File: src/rtl/uart_tx_fifo.sv
// Byte FIFO feeding a UART transmitter: producers push at clock rate, the FSM
// launches one byte per frame and waits for the transmitter's Active/Done handshake.
module uart_tx_fifo #(
    parameter int ADDR_WIDTH = 4
) (
    input  logic                  i_Clk,
    input  logic                  i_Rst,
    input  logic                  i_Wr_DV,
    input  logic [7:0]            i_Wr_Byte,
    input  logic                  i_Flush,
    output logic                  o_Full,
    output logic                  o_Empty,
    output logic [ADDR_WIDTH:0]   o_Count,
    output logic                  o_Overflow,
    output logic                  o_TX_DV,
    output logic [7:0]            o_TX_Byte,
    input  logic                  i_TX_Active,
    input  logic                  i_TX_Done
);

    localparam int DEPTH = 2 ** ADDR_WIDTH;
    localparam logic [ADDR_WIDTH:0] DEPTH_CNT = (ADDR_WIDTH + 1)'(DEPTH);

    typedef enum logic [1:0] {
        IDLE      = 2'd0,
        WAIT_ACT  = 2'd1,
        WAIT_DONE = 2'd2
    } state_t;

    state_t                state;
    state_t                state_nxt;
    logic [7:0]            mem [DEPTH];
    logic [ADDR_WIDTH-1:0] rd_ptr;
    logic [ADDR_WIDTH-1:0] wr_ptr;
    logic [ADDR_WIDTH:0]   count;
    logic [ADDR_WIDTH:0]   count_nxt;
    logic                  launch;
    logic                  wr_accept;
    logic                  wr_dropped;

    // A flush cycle swallows any same-cycle write silently, without an overflow pulse.
    assign wr_accept  = i_Wr_DV && !o_Full && !i_Flush;
    assign wr_dropped = i_Wr_DV &&  o_Full && !i_Flush;
    assign o_Count    = count;

    always_comb begin
        state_nxt = state;
        launch    = 1'b0;
        unique case (state)
            IDLE: begin
                if (!o_Empty && !i_TX_Active && !i_Flush) begin
                    launch    = 1'b1;
                    state_nxt = WAIT_ACT;
                end
            end
            WAIT_ACT: begin
                // Done before Active covers a transmitter that drops Active early.
                if (i_TX_Done) begin
                    state_nxt = IDLE;
                end else if (i_TX_Active) begin
                    state_nxt = WAIT_DONE;
                end
            end
            WAIT_DONE: begin
                if (i_TX_Done) begin
                    state_nxt = IDLE;
                end
            end
            default: state_nxt = IDLE;
        endcase
    end

    always_comb begin
        count_nxt = count;
        if (i_Flush) begin
            count_nxt = '0;
        end else begin
            unique case ({wr_accept, launch})
                2'b10:   count_nxt = count + (ADDR_WIDTH + 1)'(1);
                2'b01:   count_nxt = count - (ADDR_WIDTH + 1)'(1);
                default: count_nxt = count;
            endcase
        end
    end

    always_ff @(posedge i_Clk or posedge i_Rst) begin
        if (i_Rst) begin
            state      <= IDLE;
            rd_ptr     <= '0;
            wr_ptr     <= '0;
            count      <= '0;
            o_Empty    <= 1'b1;
            o_Full     <= 1'b0;
            o_Overflow <= 1'b0;
            o_TX_DV    <= 1'b0;
            o_TX_Byte  <= 8'h00;
        end else begin
            state      <= state_nxt;
            count      <= count_nxt;
            o_Empty    <= (count_nxt == '0);
            o_Full     <= (count_nxt == DEPTH_CNT);
            o_Overflow <= wr_dropped;
            o_TX_DV    <= launch;
            if (launch) begin
                o_TX_Byte <= mem[rd_ptr];
                rd_ptr    <= rd_ptr + ADDR_WIDTH'(1);
            end else if (i_Flush) begin
                rd_ptr <= wr_ptr;
            end
            if (wr_accept) begin
                wr_ptr <= wr_ptr + ADDR_WIDTH'(1);
            end
        end
    end

    // Storage is deliberately left out of reset.
    always_ff @(posedge i_Clk) begin
        if (wr_accept) begin
            mem[wr_ptr] <= i_Wr_Byte;
        end
    end

endmodule
File: config.mk
export PLATFORM = ihp-sg13g2
export DESIGN_NAME = uart_tx_fifo
export DESIGN_NICKNAME = d
export VERILOG_FILES = /design/src/rtl/uart_tx_fifo.sv
export SDC_FILE = /design/constraint.sdc
export NUM_CORES = 1
export LEC_CHECK = 0
export BUFFER_PORTS_ARGS = -buffer_cell sg13g2_buf_2
export CAP_MARGIN = 20
export CORE_MARGIN = 25
export CORE_UTILIZATION = 60
export DETAILED_ROUTE_END_ITERATION = 7
export HOLD_SLACK_MARGIN = 0.02
export PLACE_DENSITY = 0.85
export SLEW_MARGIN = 25
export SYNTH_ARGS = -nofsm -noshare
export SYNTH_HDL_FRONTEND = slang
export SYNTH_SLANG_ARGS = --single-unit
File: constraint.sdc
create_clock -name i_Clk -period 1.2 [get_ports i_Clk]
set_input_delay 0.06 -clock i_Clk [delete_from_list [all_inputs] [get_ports i_Clk]]
set_output_delay 0.06 -clock i_Clk [all_outputs]
set_load 0.005 [all_outputs]
### After elaboration in Yosys (flattened, before gate mapping)

Memories as Yosys holds them, arrays and structs flattened. A register that Yosys moved wholly into a read port is not among the register bits.
Index checks and enable logic that the tools add are counted.

* register bits: 19
* bits in writable memories: 128
* bits of input ports: 14
* output and inout bits: 17
* word-level logic and storage cells: 48
* memories kept: 1

* add/subtract/negate cells: 4
* equality and inequality tests: 8
* muxes and demuxes: 13
* reductions and logical operators: 14

Memory list
* mem: words 16, bits a word 8, rd ports 1, clocked after memory_dff 1, write ports 1, line 32 `logic [7:0] mem [DEPTH];`

Operators with widths (number)
* case mux 5 bit (2 select lines): 1
* adder 4 x 1 -> 4 bit (second input constant): 2
* two-way mux 2 bit: 4
* two-way mux 4 bit: 2
* logical AND 1 bit: 6
* case mux 2 bit (3 select lines): 1
* adder 5 x 1 -> 5 bit (second input constant): 1
* equality test 5 bit (second input constant): 1
* logical NOT 5 bit: 1
* two-way mux 5 bit: 1
* subtractor 5 x 1 -> 5 bit (second input constant): 1
* equality test 2 x 1 -> 1 bit (second input constant): 2
* equality test 2 bit (second input constant): 2
* logical NOT 1 bit: 4
* two-way mux 1 bit: 4
* != test 2 bit (second input constant): 2
* != test 3 bit (second input constant): 1
* AND reduction 3 bit: 1
* logical NOT 2 bit: 1
* nonzero test 2 bit: 1

### Depth between registers and ports, before layout

Gate-level depths: netlist of the first run.

* depth in word-level cells: 9
* mapped depth: 7
* gate-level depth less buffers: 5

### Least setup slack after synthesis of the first run

No wires, ideal clock.

* kind: register to register
* start: reg rd_ptr[2]
* end: reg o_TX_Byte[4], read port of mem
* setup time: 122 ps
* arrival: 998 ps
* required time: 1078 ps
* setup slack: 80 ps
* stages on the path, launching flop included: 6
* buffers on the path: 2
* period minus slack after synthesis: 1120 ps
* cells stage by stage: dfrbpq_1 buf_1 buf_2 mux4_1 mux4_1 mux2_1

RTL lines
* start, declared: line 33 `logic [ADDR_WIDTH-1:0] rd_ptr;`
* start signal, assigned: line 106 `rd_ptr <= rd_ptr + ADDR_WIDTH'(1);`
* start signal, assigned: line 108 `rd_ptr <= wr_ptr;`
* end, declared: line 16 `output logic [7:0] o_TX_Byte,`

### Worst setup path in the final report of the first run

* start: reg count[0] (netlist: o_Count[0])
* end: reg o_Empty

* word-level cells in the longest chain between the ends: 4
* elaborated cells between the ends (all ways): 5
* those cells by class: add/sub: 2; mux: 2; reduce/logical: 1

Ends and longest elaborated chain
* start, declared: line 35 `logic [ADDR_WIDTH:0] count;`
* start signal, assigned: line 99 `count <= count_nxt;`
* subtractor 5 x 1 -> 5 bit / adder 5 x 1 -> 5 bit (equally long branches): line 80, 79
* case mux 5 bit (2 select lines) (*): line 78 `unique case ({wr_accept, launch})`
* two-way mux 5 bit (*): line 75 `if (i_Flush) begin`
* logical NOT 5 bit (*): line 100 `o_Empty <= (count_nxt == '0);`
* end signal, assigned: line 100
* end, declared: line 12 `output logic o_Empty,`

Mark *: on every way between the ends. The rest lies on a longest branch, timed or not.
A chain may end at the register's enable or synchronous reset.

==> results of run 1 <==
[synthesized netlist by cell type (all sizes together)]
cell type | instances | share of area
buf | 55 | 0.038
mux4 | 18 | 0.051
a21o | 4 | 0.0038
nor2 | 41 | 0.022
nor2b | 8 | 0.0056
nor4 | 4 | 0.0032
nand3b | 2 | 0.0019
a22oi | 5 | 0.0040
nand4 | 11 | 0.0089
o21ai | 24 | 0.016
or2 | 7 | 0.0047
a21oi | 11 | 0.0074
nand3 | 21 | 0.014
mux2 | 153 | 0.21
a221oi | 1 | 0.0011
or3 | 1 | 0.00094
nand2b | 17 | 0.012
nand2 | 31 | 0.017
xor2 | 2 | 0.0022
nor3 | 3 | 0.0031
and2 | 2 | 0.0013
xnor2 | 7 | 0.0075
dfrbpq | 155 | 0.56
and3 | 1 | 0.00094
inv | 10 | 0.0040
tiehi | 1 | 0.00054
[cells in the final DEF (no fill, tap or decap), drive strengths merged, types with 4 or more instances in the layout]
cell type    netlist  layout
xnor2              7       7
nand2b            17      17
nor4               4       4
nand3             21      21
mux2             153     153
a22oi              5       5
tiehi              1     128
nand2             31      31
dfrbpq           155     155
nor2              41      41
or2                7       7
nor2b              8       8
buf               55     177
nand4             11      11
dlygate4sd3        0       8
o21ai             24      24
a21oi             11      11
inv               10      15
mux4              18      18
a21o               4       4
[metal layers]
layer,routed length (um),track usage,up-vias
Metal5,12,0,-
Metal2,14000,0.235,2493
Metal4,1960,0.0101,8
Metal3,11100,0.137,263
Metal1,-,-,2633
[tightest hold or removal path: cells and delay by family]
family / cells / cell delay (ps)
muxes: 1 / 140
buffers and inverters: 2 / 190
[where the power goes]
group	switching (mW)	total (mW)	internal, mW
sequential	0.901	10.8	9.94
clock	1.76	5.72	3.96
combinational	2.05	4.92	2.88
total	4.71	21.5	16.8
[cell families after synthesis]
kind of cell | share of synthesized area
AO/OA/AOI/OAI | 0.0324
XOR/XNOR | 0.00968
buffers and inverters | 0.0420
flip-flops | 0.563
multiplexers | 0.257
other | 0.000538
AND/OR/NAND/NOR | 0.0959
[metrics by stage]
stage                     setup TNS (ps)  total power, mW
after floorplan                        0             14.1
after global placement                 0             15.3
after detailed placement               0             15.6
after CTS                              0             21.4
after global routing                -186             22.2
final                              -5.67             21.5
[final cells by class]
| class | instances | area [sq um] |
|---|---|---|
| Sequential cell | 155 | 7590 |
| Clock inverter | 5 | 27.2 |
| Fill cell | 805 | 5230 |
| Tie cell | 128 | 929 |
| Timing Repair Buffer | 136 | 1320 |
| Clock buffer | 49 | 1500 |
| Multi-Input combinational cell | 374 | 5350 |
| Inverter | 10 | 54.4 |
[path summary, 6_finish.rpt]
check                                           end
hold reg to reg                mem[14][5]$_DFFE_PP_
setup / recovery                  o_Empty$_DFF_PP1_
setup reg to reg                  o_Empty$_DFF_PP1_
min in group asynchronous     rd_ptr[1]$_DFFE_PP0P_
hold / removal                 mem[12][2]$_DFFE_PP_
max in group asynchronous  o_TX_Byte[2]$_DFFE_PP0P_
[registers in the layout (all words and copies together) (netlist names)]
register	cells
o_TX_DV	1
o_TX_Byte	8
o_Overflow	1
o_Empty	1
o_Full	1
wr_ptr	4
o_Count	5
mem	128
rd_ptr	4
state	2
[timing repair]
item,CTS,global route
hold buffers,8,0
pin swaps,1,4
endpoints found under the setup margin,3,16
cloned,0,0
gates resized for setup,2,15
hold endpoints to repair,9,0
setup buffers,0,2
==> impl_metrics.py, run 1 <==
metrics = {
    "setup_path": {
        "cp-startpoint": "o_Count[0]$_DFF_PP0_",
        "path_cells": "nand2_1, nor4_1, a22oi_1, mux2_1, nand4_1",
        "worstSetupPathType": "reg -> reg",
        "cp-start-kind": "flip-flop",
        "required_ps": 1420,
        "cp_slowest_cell": "dfrbpq_1",
        "critPathMaxFanout": 6,
        "path_delay_family": "simple AND/OR/NAND/NOR gates",
        "path_buf_inv": 0,
        "crit_cells": 5,
        "cpPeakStageDelay_ps": 250,
        "rrSetupSlack_ps": -6,
        "endpoint_kind": "flip-flop",
        "r2r-start": "o_Count[0]$_DFF_PP0_",
        "crit_arrival_ps": 1420,
        "reg2reg_depth": 5,
    },
    "die": {
        "tap_cells": 0,
        "die_height_um": 200,
        "core_area_sq_um": 22000,
        "rows": 39,
        "io_pins": 31,
        "die-area_sq_um": 40000,
        "die_width_um": 200,
        "start_util": 0.613,
    },
    "layout": {
        "fin_cells": 857,
        "syn2layout_area_growth_pct": 24.3,
        "fin_nets": 868,
        "final_core_util": 0.762,
        "diodes": 0,
        "drive_gt1_frac": 0.145,
        "design_area_sq_um": 16800,
    },
    "sta": {
        "setup_viol_count_final": 1,
        "slew_violations": 0,
        "worst_slack_ps": -5.67,
        "rsz0062_at_grt": "yes",
        "finalCriticalPeriod_ps": 1210,
        "whs_ps": 58.3,
        "hold_viol_final": 0,
        "period_share": 1.00,
        "tightest_slew_ps": 270,
        "max_freq_mhz": 829,
        "maxSlewHeadroom": 0.892,
        "skew_ps": 11.8,
        "drv_fanout": 1,
    },
    "hold_path": {
        "hold_path.class": "in -> reg",
        "min_path_cells": 3,
        "hold_start": "i_Wr_Byte[2]",
    },
    "synthesis": {
        "ys_ff_latch": 155,
        "ys_seq_area_frac": 0.563,
        "synth.avg_cell_area_sq_um": 22.7,
        "yosysUniqueCellTypes": 34,
        "ys_warn_count": 1,
        "syn_inst": 595,
        "synth.cell_area_sq_um": 13500,
    },
    "pwr": {
        "p_leak_nw": 471,
        "peakVddDrop_mv": 20.4,
        "power_density_nw_per_um2": 1280,
    },
    "flow_run": {
        "max-cap-violations": 0,
    },
    "cts": {
        "cts_tree": "done",
        "h-tree-depth": 5,
        "cts_sinks": 155,
        "cts_root_buffer": "buf_8",
        "cts_buffers": 49,
        "clk_pin_slew_ps": 20,
        "clk_latency_ps": 370,
        "clk_path_buf_depth": 3,
    },
    "outcome": {
        "status": "finished with violations",
        "failed_checks": "fanout limit, setup timing",
    },
    "global_route": {
        "grt_use_total": 0.0924,
        "antenna_found_initial": 0,
        "grt_pass1_vias": 5727,
        "grt_pass1_wl_um": 41600,
        "grt_max_degree": 17,
        "grt_overflow_total": 0,
    },
    "placement": {
        "postPlaceCellArea_sq_um": 15000,
        "dpl.hpwl_um": 18900,
        "dp_slack_ps": 9.44,
        "place.gp.congestion": 0.513,
        "numPlacedInstances": 793,
        "portBuffers": 30,
    },
    "drt": {
        "vias_per_cell": 6.30,
        "wirelength_um": 27100,
        "first_pass_iters": 5,
        "drcViolationCount": 0,
        "vias": 5397,
        "drt_iter0_markers": 368,
        "drt.antenna.violating_nets": 0,
        "wl_per_cell_um": 31.6,
    },
}
(Power assumes the default switching activity.)
==> inputs of run 2 (changes only) <==
==> constraint.sdc (replaced) <==
create_clock -name i_Clk -period 1.15 [get_ports i_Clk]
set_input_delay 0.0575 -clock i_Clk [delete_from_list [all_inputs] [get_ports i_Clk]]
set_output_delay 0.0575 -clock i_Clk [all_outputs]
set_load 0.005 [all_outputs]
==> impl_metrics.py, run 2 (synthesis results as in run 1) <==
metrics = {
    "outcome": {
        "status": "finished with violations",
        "failed_checks": "fanout limit, setup timing",
    },
    "setup_path": {
        "reg2reg_depth": 5,
        "path_delay_family": "multiplexers",
        "path_common_cell": "mux4_1",
        "cpPeakStageDelay_ps": 250,
        "worst_r2r_endpoint": "o_TX_Byte[4]$_DFFE_PP0P_",
        "crit_arrival_ps": 1430,
        "critPathMaxFanout": 8,
        "worstSetupPathType": "reg -> reg",
        "path_cells": "buf_2, buf_8, mux4_1, mux4_1, mux2_1",
        "rrSetupSlack_ps": -30,
        "r2r-start": "rd_ptr[2]$_DFFE_PP0P_",
        "endpoint_kind": "flip-flop",
        "path_buf_inv": 2,
        "required_ps": 1400,
        "cp-start-kind": "flip-flop",
        "cp_slowest_cell": "mux4_1",
    },
    "sta": {
        "maxSlewHeadroom": 0.911,
        "period_share": 1.03,
        "finalSetupTns_ps": -46.2,
        "hold_viol_final": 0,
        "setup_viol_count_final": 3,
        "slew_violations": 0,
        "tightest_slew_ps": 224,
        "drv_fanout": 1,
        "finalCriticalPeriod_ps": 1180,
        "worst_slack_ps": -30.9,
        "max_freq_mhz": 847,
        "rsz0062_at_grt": "yes",
        "skew_ps": 14.1,
    },
    "layout": {
        "regMostFlops": "mem",
        "syn2layout_area_growth_pct": 27.0,
        "largest_reg_flops": 128,
        "final_core_util": 0.778,
        "final_cell_mix": "mux2_1 (152), dfrbpq_1 (150), tiehi (128)",
        "drive_gt1_frac": 0.179,
        "fin_cells": 870,
        "layout.cells.most_common": "mux2_1",
        "diodes": 0,
        "n_fill_cell": 755,
        "fin_nets": 881,
    },
    "cts": {
        "cts_tree": "done",
        "clk_latency_ps": 370,
        "clk_path_buf_depth": 3,
        "cts_root_buffer": "buf_8",
        "cts_sinks": 155,
        "clk_pin_slew_ps": 30,
        "h-tree-depth": 5,
        "cts_buffers": 49,
    },
    "die": {
        "die-area_sq_um": 40000,
        "io_pins": 31,
        "die_width_um": 200,
        "die_height_um": 200,
        "rows": 39,
        "tap_cells": 0,
        "start_util": 0.613,
        "core_area_sq_um": 22000,
    },
    "hold_path": {
        "hold_start": "i_Flush",
        "min_path_cells": 3,
        "hold_path.class": "in -> reg",
        "min_to": "o_Count[0]$_DFF_PP0_",
    },
    "global_route": {
        "grt_overflow_total": 0,
        "grt_pass1_vias": 5631,
        "grt_use_total": 0.0927,
        "antenna_found_initial": 0,
        "grt_max_degree": 17,
        "grt_pass1_wl_um": 41400,
    },
    "pwr": {
        "clockPowerShare": 0.263,
        "power_density_nw_per_um2": 1340,
        "p_leak_nw": 462,
        "combPwrFrac": 0.243,
        "p_sw_mw": 5.23,
        "peakVddDrop_mv": 14.7,
        "p_seq_frac": 0.495,
        "swShare": 0.228,
        "p_int_mw": 17.7,
    },
    "drt": {
        "drt_iter0_markers": 390,
        "drcViolationCount": 0,
        "vias": 5520,
        "drt.antenna.violating_nets": 0,
        "wirelength_um": 28300,
        "wl_per_cell_um": 32.5,
        "first_pass_iters": 4,
        "vias_per_cell": 6.34,
    },
    "placement": {
        "place.gp.congestion": 0.523,
        "numPlacedInstances": 791,
        "dpl.hpwl_um": 18400,
        "portBuffers": 30,
        "dp_slack_ps": -40.6,
    },
    "flow_run": {
        "max-cap-violations": 0,
    },
}
==> run 2: worst max path at each step <==
stage	slack, ps	cells after the start	startpoint	to
finish	-30	5	rd_ptr[2]$_DFFE_PP0P_	o_TX_Byte[4]$_DFFE_PP0P_
floorplan	30	5	rd_ptr[2]$_DFFE_PP0P_	o_TX_Byte[4]$_DFFE_PP0P_
CTS	1	5	rd_ptr[2]$_DFFE_PP0P_	o_TX_Byte[6]$_DFFE_PP0P_
detailed placement	-40	7	i_Flush	o_Full$_DFF_PP0_
global route	-60	6	o_Full$_DFF_PP0_	mem[0][0]$_DFFE_PP_
global placement	-60	7	rd_ptr[2]$_DFFE_PP0P_	o_TX_Byte[7]$_DFFE_PP0P_
==> run 2: worst min-delay path: stages <==
cell and delay [ps]:
buf_2 110, buf_1 160, nor2_1 60
==> run 2: cell type report <==
class	count	area, sq um	share of cell area
clock buffers	49	1500	0.0878
clock inverters	5	27.2	0.00159
inverters	10	54.4	0.00318
multi-input cells	374	5440	0.318
flip-flops and latches	155	7600	0.444
tie cells	128	929	0.0542
repair buffers	149	1570	0.0915
==> run 2: per-layer routing <==
layer	part of all wire	wire, um	GRT usage
Metal2	0.51	14500	0.234
Metal3	0.41	11600	0.137
Metal5	0	0	0
Metal4	0.078	2210	0.0116
==> run 2: power by group through the flow <==
stage / clock network (mW) / registers [mW] / logic, mW
floorplan: 0 / 10.9 / 3.80
global placement: 0 / 11.2 / 4.89
detailed placement: 0 / 11.3 / 4.99
CTS: 6.01 / 11.3 / 5.21
global route: 6.28 / 11.5 / 5.93
finish: 6.04 / 11.4 / 5.57
==> run 2: metrics by stage <==
step,power [mW],hold WS [ps],instance area [sq um]
after CTS,22.5,20.7,16800
after floorplan,14.7,110,14400
after detailed placement,16.3,176,15100
after global routing,23.7,33.2,17100
after global placement,16.1,176,15100
final,23.0,45.7,17100
==> run 2: timing repair <==
action	4_1_cts	5_1_grt
hold buffers	9	1
setup buffers	4	11
setup endpoints to repair	13	68
endpoints found under the hold margin	21	2
resized for setup	5	44
pin swaps	2	11
